[config.mk]
export PLATFORM = asap7
export DESIGN_NAME = univ_shift_reg
export DESIGN_NICKNAME = d
export VERILOG_FILES = /design/src/rtl/univ_shift_pkg.sv /design/src/rtl/shift_word_counter.sv /design/src/rtl/univ_shift_reg.sv
export SDC_FILE = /design/constraint.sdc
export NUM_CORES = 1
export LEC_CHECK = 0
export ABC_AREA = 1
export BUFFER_PORTS_ARGS = -buffer_cell BUFx2_ASAP7_75t_R
export CAP_MARGIN = 0
export CORE_MARGIN = 1.5
export CORE_UTILIZATION = 35
export CORNER = WC
export CTS_BUF_LIST = BUFx4_ASAP7_75t_R
export DETAILED_ROUTE_END_ITERATION = 16
export PLACE_DENSITY = 0.68
export SYNTH_ARGS = -nofsm -noshare
export SYNTH_HDL_FRONTEND = slang
export SYNTH_SLANG_ARGS = --single-unit
[constraint.sdc]
# times in ps, capacitances in fF
create_clock -name clk -period 293 [get_ports clk]
set_input_delay 29.3 -clock clk [delete_from_list [all_inputs] [get_ports clk]]
set_output_delay 29.3 -clock clk [all_outputs]
set_load 3 [all_outputs]
[src/rtl/univ_shift_pkg.sv]
// Shared definitions for the universal shift register: the 3-bit operation
// select type and its encodings.
package univ_shift_pkg;

   typedef logic [2:0] mode_t;

   localparam mode_t MODE_HOLD = 3'b000;
   localparam mode_t MODE_SHL  = 3'b001;
   localparam mode_t MODE_SHR  = 3'b010;
   localparam mode_t MODE_LOAD = 3'b011;
   localparam mode_t MODE_ROTL = 3'b100;
   localparam mode_t MODE_ROTR = 3'b101;

endpackage

[src/rtl/shift_word_counter.sv]
// Counts shifts within a word, wraps after WIDTH shifts and emits a one-cycle
// word_done pulse on the wrap; restart (a parallel load) zeroes the count.
module shift_word_counter
   import univ_shift_pkg::*;
#(
   parameter int WIDTH = 8,
   parameter int CW    = $clog2(WIDTH)
) (
   input  logic          clk,
   input  logic          clr,
   input  logic          step,
   input  logic          restart,
   output logic [CW-1:0] cnt,
   output logic          word_done
);

   localparam logic [CW-1:0] LAST = CW'(WIDTH - 1);

   logic wrap;

   assign wrap = step && (cnt == LAST);

   // word_done is re-evaluated every edge, so any cycle that does not wrap
   // (including a frozen one) drops it back to zero.
   always_ff @(posedge clk or negedge clr) begin
      if (!clr) begin
         cnt       <= '0;
         word_done <= 1'b0;
      end else begin
         word_done <= wrap && !restart;
         if (restart || wrap) begin
            cnt <= '0;
         end else if (step) begin
            cnt <= cnt + CW'(1);
         end
      end
   end

endmodule

[src/rtl/univ_shift_reg.sv]
// Parametrised universal shift register: left/right shift, parallel load and
// word counting. Rotate modes are built only when UNIV_SHIFT_ROTATE_EN is defined.
module univ_shift_reg
   import univ_shift_pkg::*;
#(
   parameter int    WIDTH = 8,
   localparam int   CW    = $clog2(WIDTH)
) (
   input  logic             clk,
   input  logic             clr,
   input  logic             en,
   input  logic [2:0]       mode,
   input  logic             sin,
   input  logic [WIDTH-1:0] pin,
   output logic [WIDTH-1:0] out,
   output logic             sout,
   output logic [CW-1:0]    cnt,
   output logic             word_done
);

   logic [WIDTH-1:0] next_out;
   logic             next_sout;
   logic             shift;
   logic             load;

   // Unlisted encodings (and rotates when not built) fall through to HOLD.
   always_comb begin
      next_out  = out;
      next_sout = sout;
      shift     = 1'b0;
      load      = 1'b0;
      case (mode)
         MODE_SHL: begin
            next_out  = {out[WIDTH-2:0], sin};
            next_sout = out[WIDTH-1];
            shift     = 1'b1;
         end
         MODE_SHR: begin
            next_out  = {sin, out[WIDTH-1:1]};
            next_sout = out[0];
            shift     = 1'b1;
         end
         MODE_LOAD: begin
            next_out = pin;
            load     = 1'b1;
         end
`ifdef UNIV_SHIFT_ROTATE_EN
         MODE_ROTL: begin
            next_out  = {out[WIDTH-2:0], out[WIDTH-1]};
            next_sout = out[WIDTH-1];
            shift     = 1'b1;
         end
         MODE_ROTR: begin
            next_out  = {out[0], out[WIDTH-1:1]};
            next_sout = out[0];
            shift     = 1'b1;
         end
`endif
         default: begin
         end
      endcase
   end

   always_ff @(posedge clk or negedge clr) begin
      if (!clr) begin
         out  <= '0;
         sout <= 1'b0;
      end else if (en) begin
         out  <= next_out;
         sout <= next_sout;
      end
   end

   shift_word_counter #(
      .WIDTH (WIDTH),
      .CW    (CW)
   ) u_counter (
      .clk       (clk),
      .clr       (clr),
      .step      (en && shift),
      .restart   (en && load),
      .cnt       (cnt),
      .word_done (word_done)
   );

endmodule

== Word level (Yosys, flattened, before mapping) ==
Cells that the tools add are included.

* Output and inout port bits: 13
* Word-level logic and storage cells: 27
* Register bits after elaboration: 13

* Reduce and logical (&&, ||, !) cells: 12
* Mux-type cells: 6
* Add/sub/neg operators: 1
* Equal/unequal tests: 4

{| class="wikitable"
|+ Operators with widths
! kind !! count
|-
| one-hot mux 8 bit (3 select lines) || 1
|-
| == test 3 x 2 -> 1 bit, second input constant || 2
|-
| 2-to-1 mux 3 bit || 2
|-
| logical AND 1 bit || 4
|-
| AND reduction 2 bit || 2
|-
| nonzero test 2 bit || 2
|-
| adder 3 x 1 -> 3 bit, second input constant || 1
|-
| == test 3 x 1 -> 1 bit, second input constant || 1
|-
| == test 3 bit, second input constant || 1
|-
| nonzero test 3 bit || 1
|-
| 2-to-1 mux 1 bit || 2
|-
| one-hot mux 1 bit (2 select lines) || 1
|-
| OR reduction 2 bit || 1
|-
| logical NOT 1 bit || 1
|-
| logical OR 1 bit || 1
|}

== Longest topological paths before layout ==
Gate-level depths: netlist of the first run.

* Depth after elaboration: 7
* Gate-level depth with buffers: 6

== Cells and area by module ==
Synthesis of the first run repeated with hierarchy kept, for this count alone.

* Cells, all modules: 110
* Area total of the unflattened synthesis: 14.259 µm²

{| class="wikitable"
|+ Modules (own cells, without submodules)
! module !! area each (µm²) !! cells an instance !! times used !! seq. area each (µm²)
|-
| univ_shift_reg || 11.037 || 88 || 1 || 3.412
|-
| shift_word_counter || 3.222 || 22 || 1 || 1.516
|}

== Least setup slack after synthesis of the first run ==
No wires, ideal clock.

* Path type: reg2reg
* Start: register out[5]
* End: register out[6]
* Clock period less this slack: 267.0 ps
* Arrival time: 231.1 ps
* Buffers on the path: 0
* Cell stages (with the launch flop): 6
* Path slack: 26.0 ps
* Data required time: 257.0 ps
* Cells stage by stage: DFFASRHQNx1 -> INVx1 -> OAI21x1 -> OAI21x1 -> OAI21x1 -> NAND2x2

* Longest elaborated chain between the ends: 1

{| class="wikitable"
|+ Ends and longest elaborated chain
! item !! RTL line !! text
|-
| from (decl) || univ_shift_reg.sv:15 || <nowiki>output logic [WIDTH-1:0] out,</nowiki>
|-
| from (signal assigned) || univ_shift_reg.sv:69 || <nowiki>out <= next_out;</nowiki>
|-
| one-hot mux 8 bit (3 select lines) || univ_shift_reg.sv:32 || <nowiki>case (mode)</nowiki>
|}

No other way between the ends.
A chain may end at the register's enable or synchronous reset.

== Worst setup path in the final report of the first run ==
* Start: register out[7]
* End: output port out[7]

No word-level cell between the ends.

==> results of run 1 <==
==> sequential cells by signal (all words and copies together) (netlist names) <==
name and cells:
sout 1, u_counter.word_done 1, out 8, u_counter.cnt 3
==> layer usage <==
layer,up-vias,share of wire
M7,-,0
M6,0,0
M5,0,0.037
M4,13,0.11
M3,46,0.49
M2,576,0.36
M1,438,-
==> worst max-delay path, stage by stage, from the launching register on <==
cell                     delay [ps]
DFFASRHQNx1_ASAP7_75t_R         106
INVx2_ASAP7_75t_R                33
BUFx2_ASAP7_75t_R                43
==> timing repair <==
item / in CTS / in global routing
resized for setup: 0 / 8
pin swaps: 0 / 0
hold buffers: 3 / 0
hold endpoints to repair: 15 / 0
setup buffers: 1 / 0
endpoints found under the setup margin: 1 / 8
==> where the power goes <==
part	total, uW	internal [uW]	switching (uW)
clock	32.6	19.1	13.5
sequential	56.5	48.1	8.33
combinational	91.7	37.0	54.5
==> logic make-up (layout without fill, tap and decap cells) <==
logic type      Yosys count  after routing
buf+inv                  30             68
xor+xnor                  1              1
simple gates             38             38
compound gates           32             32
flops                    13             13
other cells               1             13
==> per-stage QoR <==
stage | hold WS [ps] | util
after floorplan | 1.05 | -
after global placement | 46.0 | 0.474
after detailed placement | 46.6 | 0.474
after CTS | 9.57 | 0.492
after global routing | 11.4 | 0.495
final | 9.23 | 0.495
==> cell type report <==
class,count,area (um^2),share of cell area
Inverter,26,1.39,0.0690
Tie cell,13,0.569,0.0283
Timing Repair Buffer,38,3.02,0.150
Tap cell,46,1.34,0.0668
Clock buffer,4,0.408,0.0203
Sequential cell,13,4.93,0.245
Multi-Input combinational cell,71,8.43,0.420
==> path summary, 6_finish.rpt <==
kind | start | cells past startpoint | slack (ps) | to
min in group clk | pin[7] | 5 | 12 | out[7]
max reg2reg | u_counter.cnt[0] | 5 | 31 | u_counter.cnt[2]
max in group asynchronous | clr | 3 | 256 | out[5]
min | clr | 3 | 9 | u_counter.word_done
min reg2reg | u_counter.cnt[2] | 1 | 101 | u_counter.word_done
max | out[7] | 2 | 12 | out[7]
==> cell usage in the layout (no fill, tap or decap) <==
cell and n:
NAND2x2_ASAP7_75t_R 7, BUFx3_ASAP7_75t_R 2, INVx3_ASAP7_75t_R 2, AOI211x1_ASAP7_75t_R 1, NAND3x2_ASAP7_75t_R 1, BUFx2_ASAP7_75t_R 33
INVx1_ASAP7_75t_R 13, NOR2x1_ASAP7_75t_R 9, NAND3x1_ASAP7_75t_R 1, AND2x2_ASAP7_75t_R 1, NOR3x1_ASAP7_75t_R 2, AOI21x1_ASAP7_75t_R 3
INVx4_ASAP7_75t_R 1, DFFASRHQNx1_ASAP7_75t_R 13, TIEHIx1_ASAP7_75t_R 13, OR2x2_ASAP7_75t_R 1, AND3x1_ASAP7_75t_R 2, NAND2x1_ASAP7_75t_R 11
OAI21x1_ASAP7_75t_R 28, BUFx6f_ASAP7_75t_R 3, INVx2_ASAP7_75t_R 10, XOR2x2_ASAP7_75t_R 1, BUFx4_ASAP7_75t_R 4, NOR3x2_ASAP7_75t_R 1
NOR2x2_ASAP7_75t_R 2
==> run summary, run 1 <==
Synthesis
- DFFASRHQNx1_ASAP7_75t_R (32%), OAI21x1_ASAP7_75t_R (21%), NAND2x2_ASAP7_75t_R (6.7%) — Synth area leaders
- 0.294 — area share of and/or/nand/nor cells after synthesis
- 23 — number of distinct library cells after synthesis
- 0 — fraction of the mapped netlist area in adder cells
- 0.324 — top cell type's share of synthesized area
- 0.0105 — fraction of synthesized cell area in xor and xnor cells
- OAI21x1_ASAP7_75t_R (28), INVx1_ASAP7_75t_R (21), DFFASRHQNx1_ASAP7_75t_R (13) — cell types with the highest counts after synthesis
- 0.132 um^2 — Avg Inst Size Synth
- 0.324 — part of the Yosys area used for sequential elements
- DFFASRHQNx1_ASAP7_75t_R — cell taking the most area after synthesis
- 1.00 — async set-or-reset flop fraction in the synthesized netlist
- OAI21x1_ASAP7_75t_R — most common cell in the netlist
- 115 — synthesized instance count
- DFFASRHQNx1_ASAP7_75t_R — flip-flop cell with the highest count after synthesis
- 15.2 um^2 — post-synth design cell area
- 0.249 — area fraction in compound gates after synthesis
- 13 — flip-flop and latch count after synthesis
- 1 — synth warn
- simple AND/OR/NAND/NOR gates — main combinational cell family by area after synthesis

Clock tree
- 13 — CTS Sinks
- 2 — CTS max path bufs
- 26 ps — clock-pin slew reported for the worst setup and hold paths after clock tree synthesis
- 3 — number of buffers created by CTS
- 1 — number of H-tree branching levels
- 70 ps — latest clock arrival within the worst-skew pair
- BUFx4_ASAP7_75t_R — Clock Tree Root
- done — CTS tree

Global routing
- 0 — residual overflow from global routing
- 0.0263 — M4 GRT Util
- 523 um — global-route wire length before repair
- 0.0930 — M2 track demand over resource
- 0.0448 — All-Layer GR Usage
- 0.0892 — M3 global-route usage
- M2 — global route hottest layer
- 14 — largest net degree at the start of global routing
- 1136 — vias in the first global route

Timing
- no — setup repair after global routing missed its margin
- 281 ps — clock period minus worst slack
- 12.0 ps — smallest setup slack after layout
- 3.56 GHz — highest attainable clock frequency
- 0.959 — final period utilization
- 0 — max-slew violation count
- 139 ps — slew at the pin closest to its max-slew limit
- 2.42 ps — Worst Clk Skew
- 0 ps — setup TNS after final layout
- 0 — Final Hold Vio Count
- 0 — total of endpoints with negative setup slack in the final report
- 0.564 — remaining max-slew budget at the tightest pin

Placed design
- 27 — # port buffers
- 251 um — HPWL reported at the end of detailed placement
- 0.489 — placer's final routability congestion estimate
- 19.2 um^2 — DP Area
- 8.20 ps — Post-Place Setup Slack
- 203 — total placed cells including tap cells

Finish
- 31.9% — Area Overhead vs Synth
- 20.1 um^2 — post-route standard cell area excluding fillers
- 211 — final non-filler cell total
- 223 — number of filler cells placed in the layout
- 181 — number of nets in the final layout
- 0.418 — share of post-route cells with drive strength above 1
- 0 — Antenna Diode Count

Route
- 147 um — M3 wire length
- 298 um — total wirelength of the detailed-routed design
- 0 — remaining number of nets flagged by the antenna check after routing
- 32 um — M4 wire length
- 1 — DRT iter0 DRCs
- 1.41 um — detail-routed net length per standard cell
- 1073 — DR vias
- 0 — remaining design rule violation count
- 5.09 — via density per instance
- 107 um — wire length the detailed router placed on M2
- 3 — TritonRoute pass-1 iters

Outcome
- finished, final reports clean — run status

Die
- 9.59 um — Die Height
- 40.6 um^2 — Core Region
- 92.0 um^2 — die area
- 28 — Top-Level Pins
- 0.375 — initial core utilization
- 9.59 um — chip width
- 23 — cell row count

Critical path
- output port — Crit. End Element
- flop to output port — critical path class
- 252 ps — arrival time worst endpoint
- 264 ps — required arrival time at the worst endpoint
- flop — startpoint kind of the worst setup timing path
- 3 — maximum fanout count along the critical path

Pwr
- 0.194 uW — Leakage Power
- 9000 nW/um^2 — power density normalized to cell area
- 181 uW — total power after layout
- 2.33 mV — peak ir drop on the vdd network

Flow run
- 0 — max cap viols

Worst hold path
- primary input to async pin — Hold Crit Class

Note: power is estimated with default switching activity, not from simulation.
==> inputs of run 2 (changes only) <==
PLACE_DENSITY = default   (was 0.68)
==> run 2 against run 1 <==
Compared with the run above: setup slack worse by 2.4 ps; clock skew is 1.5 ps higher; combinational power is 0.9% lower; fmax is 0.85% lower; critical path type unchanged; critical endpoint unchanged; largest power group unchanged.
==> run summary, run 2 (synthesis results as in run 1) <==
Outcome
- finished, final reports clean — run status

Clock tree
- done — CTS tree
- 1 — number of H-tree branching levels, unchanged
- 2 — CTS max path bufs, unchanged
- BUFx4_ASAP7_75t_R — Clock Tree Root
- 13 — CTS Sinks, unchanged
- 3 — number of buffers created by CTS, unchanged
- 70 ps — latest clock arrival within the worst-skew pair, about the same
- 27 ps — clock-pin slew reported for the worst setup and hold paths after clock tree synthesis, about the same

Route
- 5.06 — via density per instance, -0.56%
- 0 — remaining number of nets flagged by the antenna check after routing, unchanged
- 306 um — total wirelength of the detailed-routed design, +2.7%
- 101 um — wire length the detailed router placed on M2, -5.6%
- 157 um — M3 wire length, +6.8%
- 0 — remaining design rule violation count, unchanged
- 1072 — DR vias, -0.093%
- 2 — TritonRoute pass-1 iters, -1
- 27 um — M4 wire length, -16%
- 1.44 um — detail-routed net length per standard cell, +2.2%
- 3 — DRT iter0 DRCs, +2

Critical path
- 2 — number of stages on the worst setup path, unchanged
- INVx2 > BUFx2 — chain of cells forming the critical path
- 2 — count of buffering cells on the critical path with inverters included, unchanged
- 5 — cell depth of the worst flop-to-flop path, unchanged
- out[7] — CP Capture Point
- 107 ps — slowest stage delay, CP, about the same
- 264 ps — required arrival time at the worst endpoint, about the same
- u_counter.cnt[0] — Reg2Reg Launch Point
- flop to output port — critical path class
- u_counter.cnt[2] — reg2reg end
- output port — Crit. End Element
- 254 ps — arrival time worst endpoint, +2 ps
- flop — startpoint kind of the worst setup timing path
- DFFASRHQNx1_ASAP7_75t_R — slowest CP cell
- out[7] — timing startpoint of the critical path
- flip-flops — cell family contributing the most delay on the critical path
- 25 ps — worst reg2reg setup slack, -6 ps
- 3 — maximum fanout count along the critical path, unchanged

Finish
- 8.43 um^2 — Multi-input gate area, unchanged
- 237 — number of filler cells placed in the layout, +6.3%
- out (8), u_counter.cnt (3) — largest registers
- BUFx2_ASAP7_75t_R — most frequent standard cell in the layout excluding fill and tap cells
- out — register ranked first by flip-flop count
- 182 — number of nets in the final layout, +0.55%
- 4.93 um^2 — sequential cell area, unchanged
- 0.492 — final core utilization, -0.00323
- 0.422 — share of post-route cells with drive strength above 1, +0.00350
- 0 — Antenna Diode Count, unchanged
- 31.0% — Area Overhead vs Synth
- BUFx2_ASAP7_75t_R (36), OAI21x1_ASAP7_75t_R (28), INVx1_ASAP7_75t_R (13), DFFASRHQNx1_ASAP7_75t_R (13), TIEHIx1_ASAP7_75t_R (13) — commonest non-fill, non-tap cells in the layout
- 8 — number of flip-flops in the largest register, unchanged

Placed design
- 0.495 — placer's final routability congestion estimate, +1.2%
- 27 — # port buffers, unchanged
- 263 um — HPWL reported at the end of detailed placement, +4.9%

Timing
- no — setup repair after global routing missed its margin
- 283 ps — clock period minus worst slack, +2.40 ps
- 0.967 — final period utilization, +0.00819
- 0 — Final Hold Vio Count, unchanged
- 0 — max-slew violation count, unchanged
- 8.31 ps — worst slack on hold paths, -0.914 ps
- 0.590 — remaining max-slew budget at the tightest pin, +0.0259
- 3.53 GHz — highest attainable clock frequency, -0.85%
- 0 — total of endpoints with negative setup slack in the final report, unchanged
- 3.88 ps — Worst Clk Skew, +1.46 ps
- 131 ps — slew at the pin closest to its max-slew limit, -8.30 ps

Flow run
- 0 — max cap viols, unchanged

Global routing
- 0 — residual overflow from global routing, unchanged
- 1112 — vias in the first global route, -2.1%
- 14 — largest net degree at the start of global routing, unchanged
- 530 um — global-route wire length before repair, +1.3%
- 0.0460 — All-Layer GR Usage, +0.00119

Worst hold path
- primary input to async pin — Hold Crit Class

Die
- 40.6 um^2 — Core Region, unchanged
- 9.59 um — Die Height, unchanged
- 28 — Top-Level Pins, unchanged
- 92.0 um^2 — die area, unchanged
- 9.59 um — chip width, unchanged
- 23 — cell row count, unchanged
- 0.375 — initial core utilization, unchanged

Pwr
- 9020 nW/um^2 — power density normalized to cell area, +0.12%
- 2.49 mV — peak ir drop on the vdd network, +7.2%
- 0.189 uW — Leakage Power, -2.5%
- 180 uW — total power after layout, -0.53%

run 2: changes by cell type in the layout (fill, tap and decap cells not counted), sizes merged:
cell and change:
BUF +1
run 2: layout make-up:
class	instances	area share
Sequential cell	13	0.247
Tie cell	13	0.0285
Timing Repair Buffer	39	0.145
Inverter	26	0.0694
Tap cell	46	0.0673
Multi-Input combinational cell	71	0.423
Clock buffer	4	0.0205
run 2: how the worst min path moves through the flow:
| stage | startpoint | end | cells past startpoint |
|---|---|---|---|
| after floorplan | clr | out[0] | 0 |
| after CTS | clr | out[0] | 3 |
| after global placement | clr | out[1] | 1 |
| final | clr | out[4] | 3 |
| after detailed placement | clr | u_counter.cnt[2] | 1 |
| after global routing | clr | out[0] | 3 |
run 2: power by group:
group	total, uW	switching, uW	internal, uW
clock network	32.2	13.1	19.1
logic	90.9	54.5	36.2
registers	56.7	8.55	48.1
total	180	76.2	103
run 2: what timing repair did:
action | 4_1_cts | 5_1_grt
hold buffers | 3 | 0
gates cloned | 0 | 0
endpoints found under the hold margin | 14 | 0
pin swaps | 0 | 0
resized for setup | 1 | 7
setup buffers | 1 | 0
setup endpoints to repair | 2 | 7
run 2: worst reg2reg max path: cells and delay by family, from the launching register on:
kind | cells | stage delay, ps
AO/OA/AOI/OAI | 1 | 18
XOR/XNOR | 1 | 53
buffers and inverters | 1 | 40
flip-flops | 1 | 89
AND/OR/NAND/NOR | 2 | 39
run 2: per-layer routing:
metal,track usage,vias to the layer above,part of all wire
M7,0,-,0
M6,0,0,0
M5,0.0164,0,0.065
M4,0.0222,18,0.088
M3,0.0934,53,0.51
M2,0.0922,561,0.33
M1,-,440,-
run 2: metrics by stage:
stage | worst slack, ps | area (um^2) | setup TNS (ps) | cells
after global placement | 0.971 | 19.1 | 0 | 204
after detailed placement | -6.08 | 19.1 | -6.08 | 204
after CTS | 1.01 | 19.8 | 0 | 212
after floorplan | 26.0 | 15.7 | 0 | 127
final | 9.65 | 19.9 | 0 | 212
after global routing | 2.90 | 19.9 | 0 | 212
==> inputs of run 3 (changes only) <==
CTS_BUF_LIST = BUFx16f_ASAP7_75t_R   (was BUFx4_ASAP7_75t_R)
==> run 3 against run 2 <==
Compared with the run above: register-to-register slack better by 9 ps; critical path depth stayed put; setup slack improved by 15 ps; via count fell by 1.4%; fmax increased by 5.4%; critical endpoint is now cnt[0]; largest cell class unchanged; largest power group unchanged.
==> run summary, run 3 (synthesis results as in run 1) <==
Finish
- 8 — number of flip-flops in the largest register, unchanged
- out (8), u_counter.cnt (3) — largest registers
- BUFx2_ASAP7_75t_R — most frequent standard cell in the layout excluding fill and tap cells
- out — register ranked first by flip-flop count
- 0.356 — share of post-route cells with drive strength above 1, -0.0659
- 179 — number of nets in the final layout, -1.6%
- 0 — Antenna Diode Count, unchanged
- 0.498 — final core utilization, +0.00647
- BUFx2_ASAP7_75t_R (33), OAI21x1_ASAP7_75t_R (28), INVx1_ASAP7_75t_R (22) — commonest non-fill, non-tap cells in the layout
- 32.8% — Area Overhead vs Synth

Clock tree
- 13 — CTS Sinks, unchanged
- 13 ps — clock-pin slew reported for the worst setup and hold paths after clock tree synthesis, -14 ps
- 2 — CTS max path bufs, unchanged
- 3 — number of buffers created by CTS, unchanged
- 49 ps — latest clock arrival within the worst-skew pair, -21 ps
- 1 — number of H-tree branching levels, unchanged
- 0 — number of setup buffers added after CTS, -1
- BUFx16f_ASAP7_75t_R — Clock Tree Root
- done — CTS tree

Pwr
- 139 uW — internal power, +34%
- 0.258 — portion of total power attributed to sequential cells, -0.057
- 79.4 uW — switching power, +4.2%
- 10800 nW/um^2 — power density normalized to cell area, +20%
- 3.96 mV — peak ir drop on the vdd network, +59%
- 0.338 — clock power share, +0.159
- 0.404 — power share of the combinational group, -0.102
- 0.197 uW — Leakage Power, +3.8%
- 0.364 — Net Sw Frac, -0.0601

Route
- 25 um — M4 wire length, -7.4%
- 305 um — total wirelength of the detailed-routed design, -0.33%
- 5.06 — via density per instance, about the same
- 1.46 um — detail-routed net length per standard cell, +1.1%
- 12 — DRT iter0 DRCs, +9
- 103 um — wire length the detailed router placed on M2, +2.0%
- 1057 — DR vias, -1.4%
- 155 um — M3 wire length, -1.3%
- 0 — remaining design rule violation count, unchanged
- 0 — remaining number of nets flagged by the antenna check after routing, unchanged
- 2 — TritonRoute pass-1 iters, unchanged

Global routing
- 0.0460 — All-Layer GR Usage, unchanged
- 0.0222 — M4 GRT Util, unchanged
- 526 um — global-route wire length before repair, -0.75%
- 0 — residual overflow from global routing, unchanged
- 1087 — vias in the first global route, -2.2%
- 0.0909 — M2 track demand over resource, -0.00121
- 0.0934 — M3 global-route usage, unchanged
- M3 — global route hottest layer
- 14 — largest net degree at the start of global routing, unchanged

Flow run
- 0 — max cap viols, unchanged

Outcome
- finished, final reports clean — run status

Critical path
- 2 — count of buffering cells on the critical path with inverters included, unchanged
- DFFASRHQNx1_ASAP7_75t_R — slowest CP cell
- flip-flops — cell family contributing the most delay on the critical path
- out[1] — Reg2Reg Launch Point
- 34 ps — worst reg2reg setup slack, +9 ps
- 239 ps — arrival time worst endpoint, -15 ps
- INVx1 > BUFx2 — chain of cells forming the critical path
- 106 ps — slowest stage delay, CP, about the same
- out[2] — reg2reg end
- flop to output port — critical path class
- 3 — maximum fanout count along the critical path, unchanged
- 5 — cell depth of the worst flop-to-flop path, unchanged
- output port — Crit. End Element
- 264 ps — required arrival time at the worst endpoint, about the same
- flop — startpoint kind of the worst setup timing path

Timing
- 0 — Final Hold Vio Count, unchanged
- 0 — total of endpoints with negative setup slack in the final report, unchanged
- no — setup repair after global routing missed its margin
- 13.1 ps — worst slack on hold paths, +4.75 ps
- 3.72 GHz — highest attainable clock frequency, +5.4%
- 0.590 — remaining max-slew budget at the tightest pin, about the same
- 0 — max-slew violation count, unchanged
- 269 ps — clock period minus worst slack, -14.6 ps
- 2.00 ps — Worst Clk Skew, -1.88 ps
- 131 ps — slew at the pin closest to its max-slew limit, +0.0129 ps
- 0.917 — final period utilization, -0.0498

Die
- 40.6 um^2 — Core Region, unchanged
- 28 — Top-Level Pins, unchanged
- 92.0 um^2 — die area, unchanged
- 9.59 um — Die Height, unchanged
- 0.375 — initial core utilization, unchanged
- 9.59 um — chip width, unchanged
- 23 — cell row count, unchanged

Worst hold path
- primary input to async pin — Hold Crit Class

Placed design
- 0.495 — placer's final routability congestion estimate, unchanged
- 263 um — HPWL reported at the end of detailed placement, unchanged
- 27 — # port buffers, unchanged

[run 3: changes by cell type in the layout (fill, tap and decap cells not counted), sizes merged]
| cell | change |
|---|---|
| BUF | -4 |
| INV | +1 |
[run 3: final cells by class]
type                            instances  area (um^2)
Fill cell                             229         20.4
Clock inverter                          1       0.0437
Multi-Input combinational cell         71         8.43
Sequential cell                        13         4.93
Timing Repair Buffer                   36         2.67
Tap cell                               46         1.34
Clock buffer                            3        0.962
Tie cell                               13        0.569
Inverter                               26         1.27
[run 3: power by group through the flow]
stage                     Sequential, uW  Combinational, uW  Clock (uW)
after detailed placement            56.8               89.6           0
after global placement              56.8               88.5           0
after floorplan                     55.8               68.8           0
final                               56.4               88.2        73.8
after global routing                57.2               93.8        76.5
after CTS                           56.6               89.8        74.9
[run 3: worst reg2reg max path, stage by stage (launching register included)]
cell and delay, ps:
DFFASRHQNx1_ASAP7_75t_R 99, INVx1_ASAP7_75t_R 41, OAI21x1_ASAP7_75t_R 27, OAI21x1_ASAP7_75t_R 16, OAI21x1_ASAP7_75t_R 23, NAND2x2_ASAP7_75t_R 19
[run 3: layer usage]
layer	part of all wire	vias up
M5	0.069	0
M4	0.082	18
M1	-	434
M6	0	0
M3	0.51	47
M7	0	-
M2	0.34	558
[run 3: repair_timing]
item,CTS,global route
gates resized for setup,0,0
hold endpoints to repair,13,0
hold buffers,1,0
[run 3: worst max path at each step]
stage,from,to,slack [ps],depth (start not counted)
after global placement,mode[1],u_counter.cnt[0],1,6
final,u_counter.cnt[0],cnt[0],24,2
after global routing,u_counter.cnt[0],cnt[0],16,2
after floorplan,out[5],out[6],26,5
after detailed placement,mode[1],u_counter.cnt[0],-6,6
after CTS,u_counter.cnt[0],cnt[0],20,2
[run 3: metrics by stage]
stage	cells	total power, uW	setup TNS (ps)	cell area, um^2	setup slack (ps)
6_report	209	218	0	20.2	24.3
5_1_grt	209	228	0	20.2	15.8
4_1_cts	209	221	0	20.2	20.1
3_5_place_dp	204	146	-6.08	19.1	-6.08
3_3_place_gp	204	145	0	19.1	0.971
2_1_floorplan	127	125	0	15.7	26.0
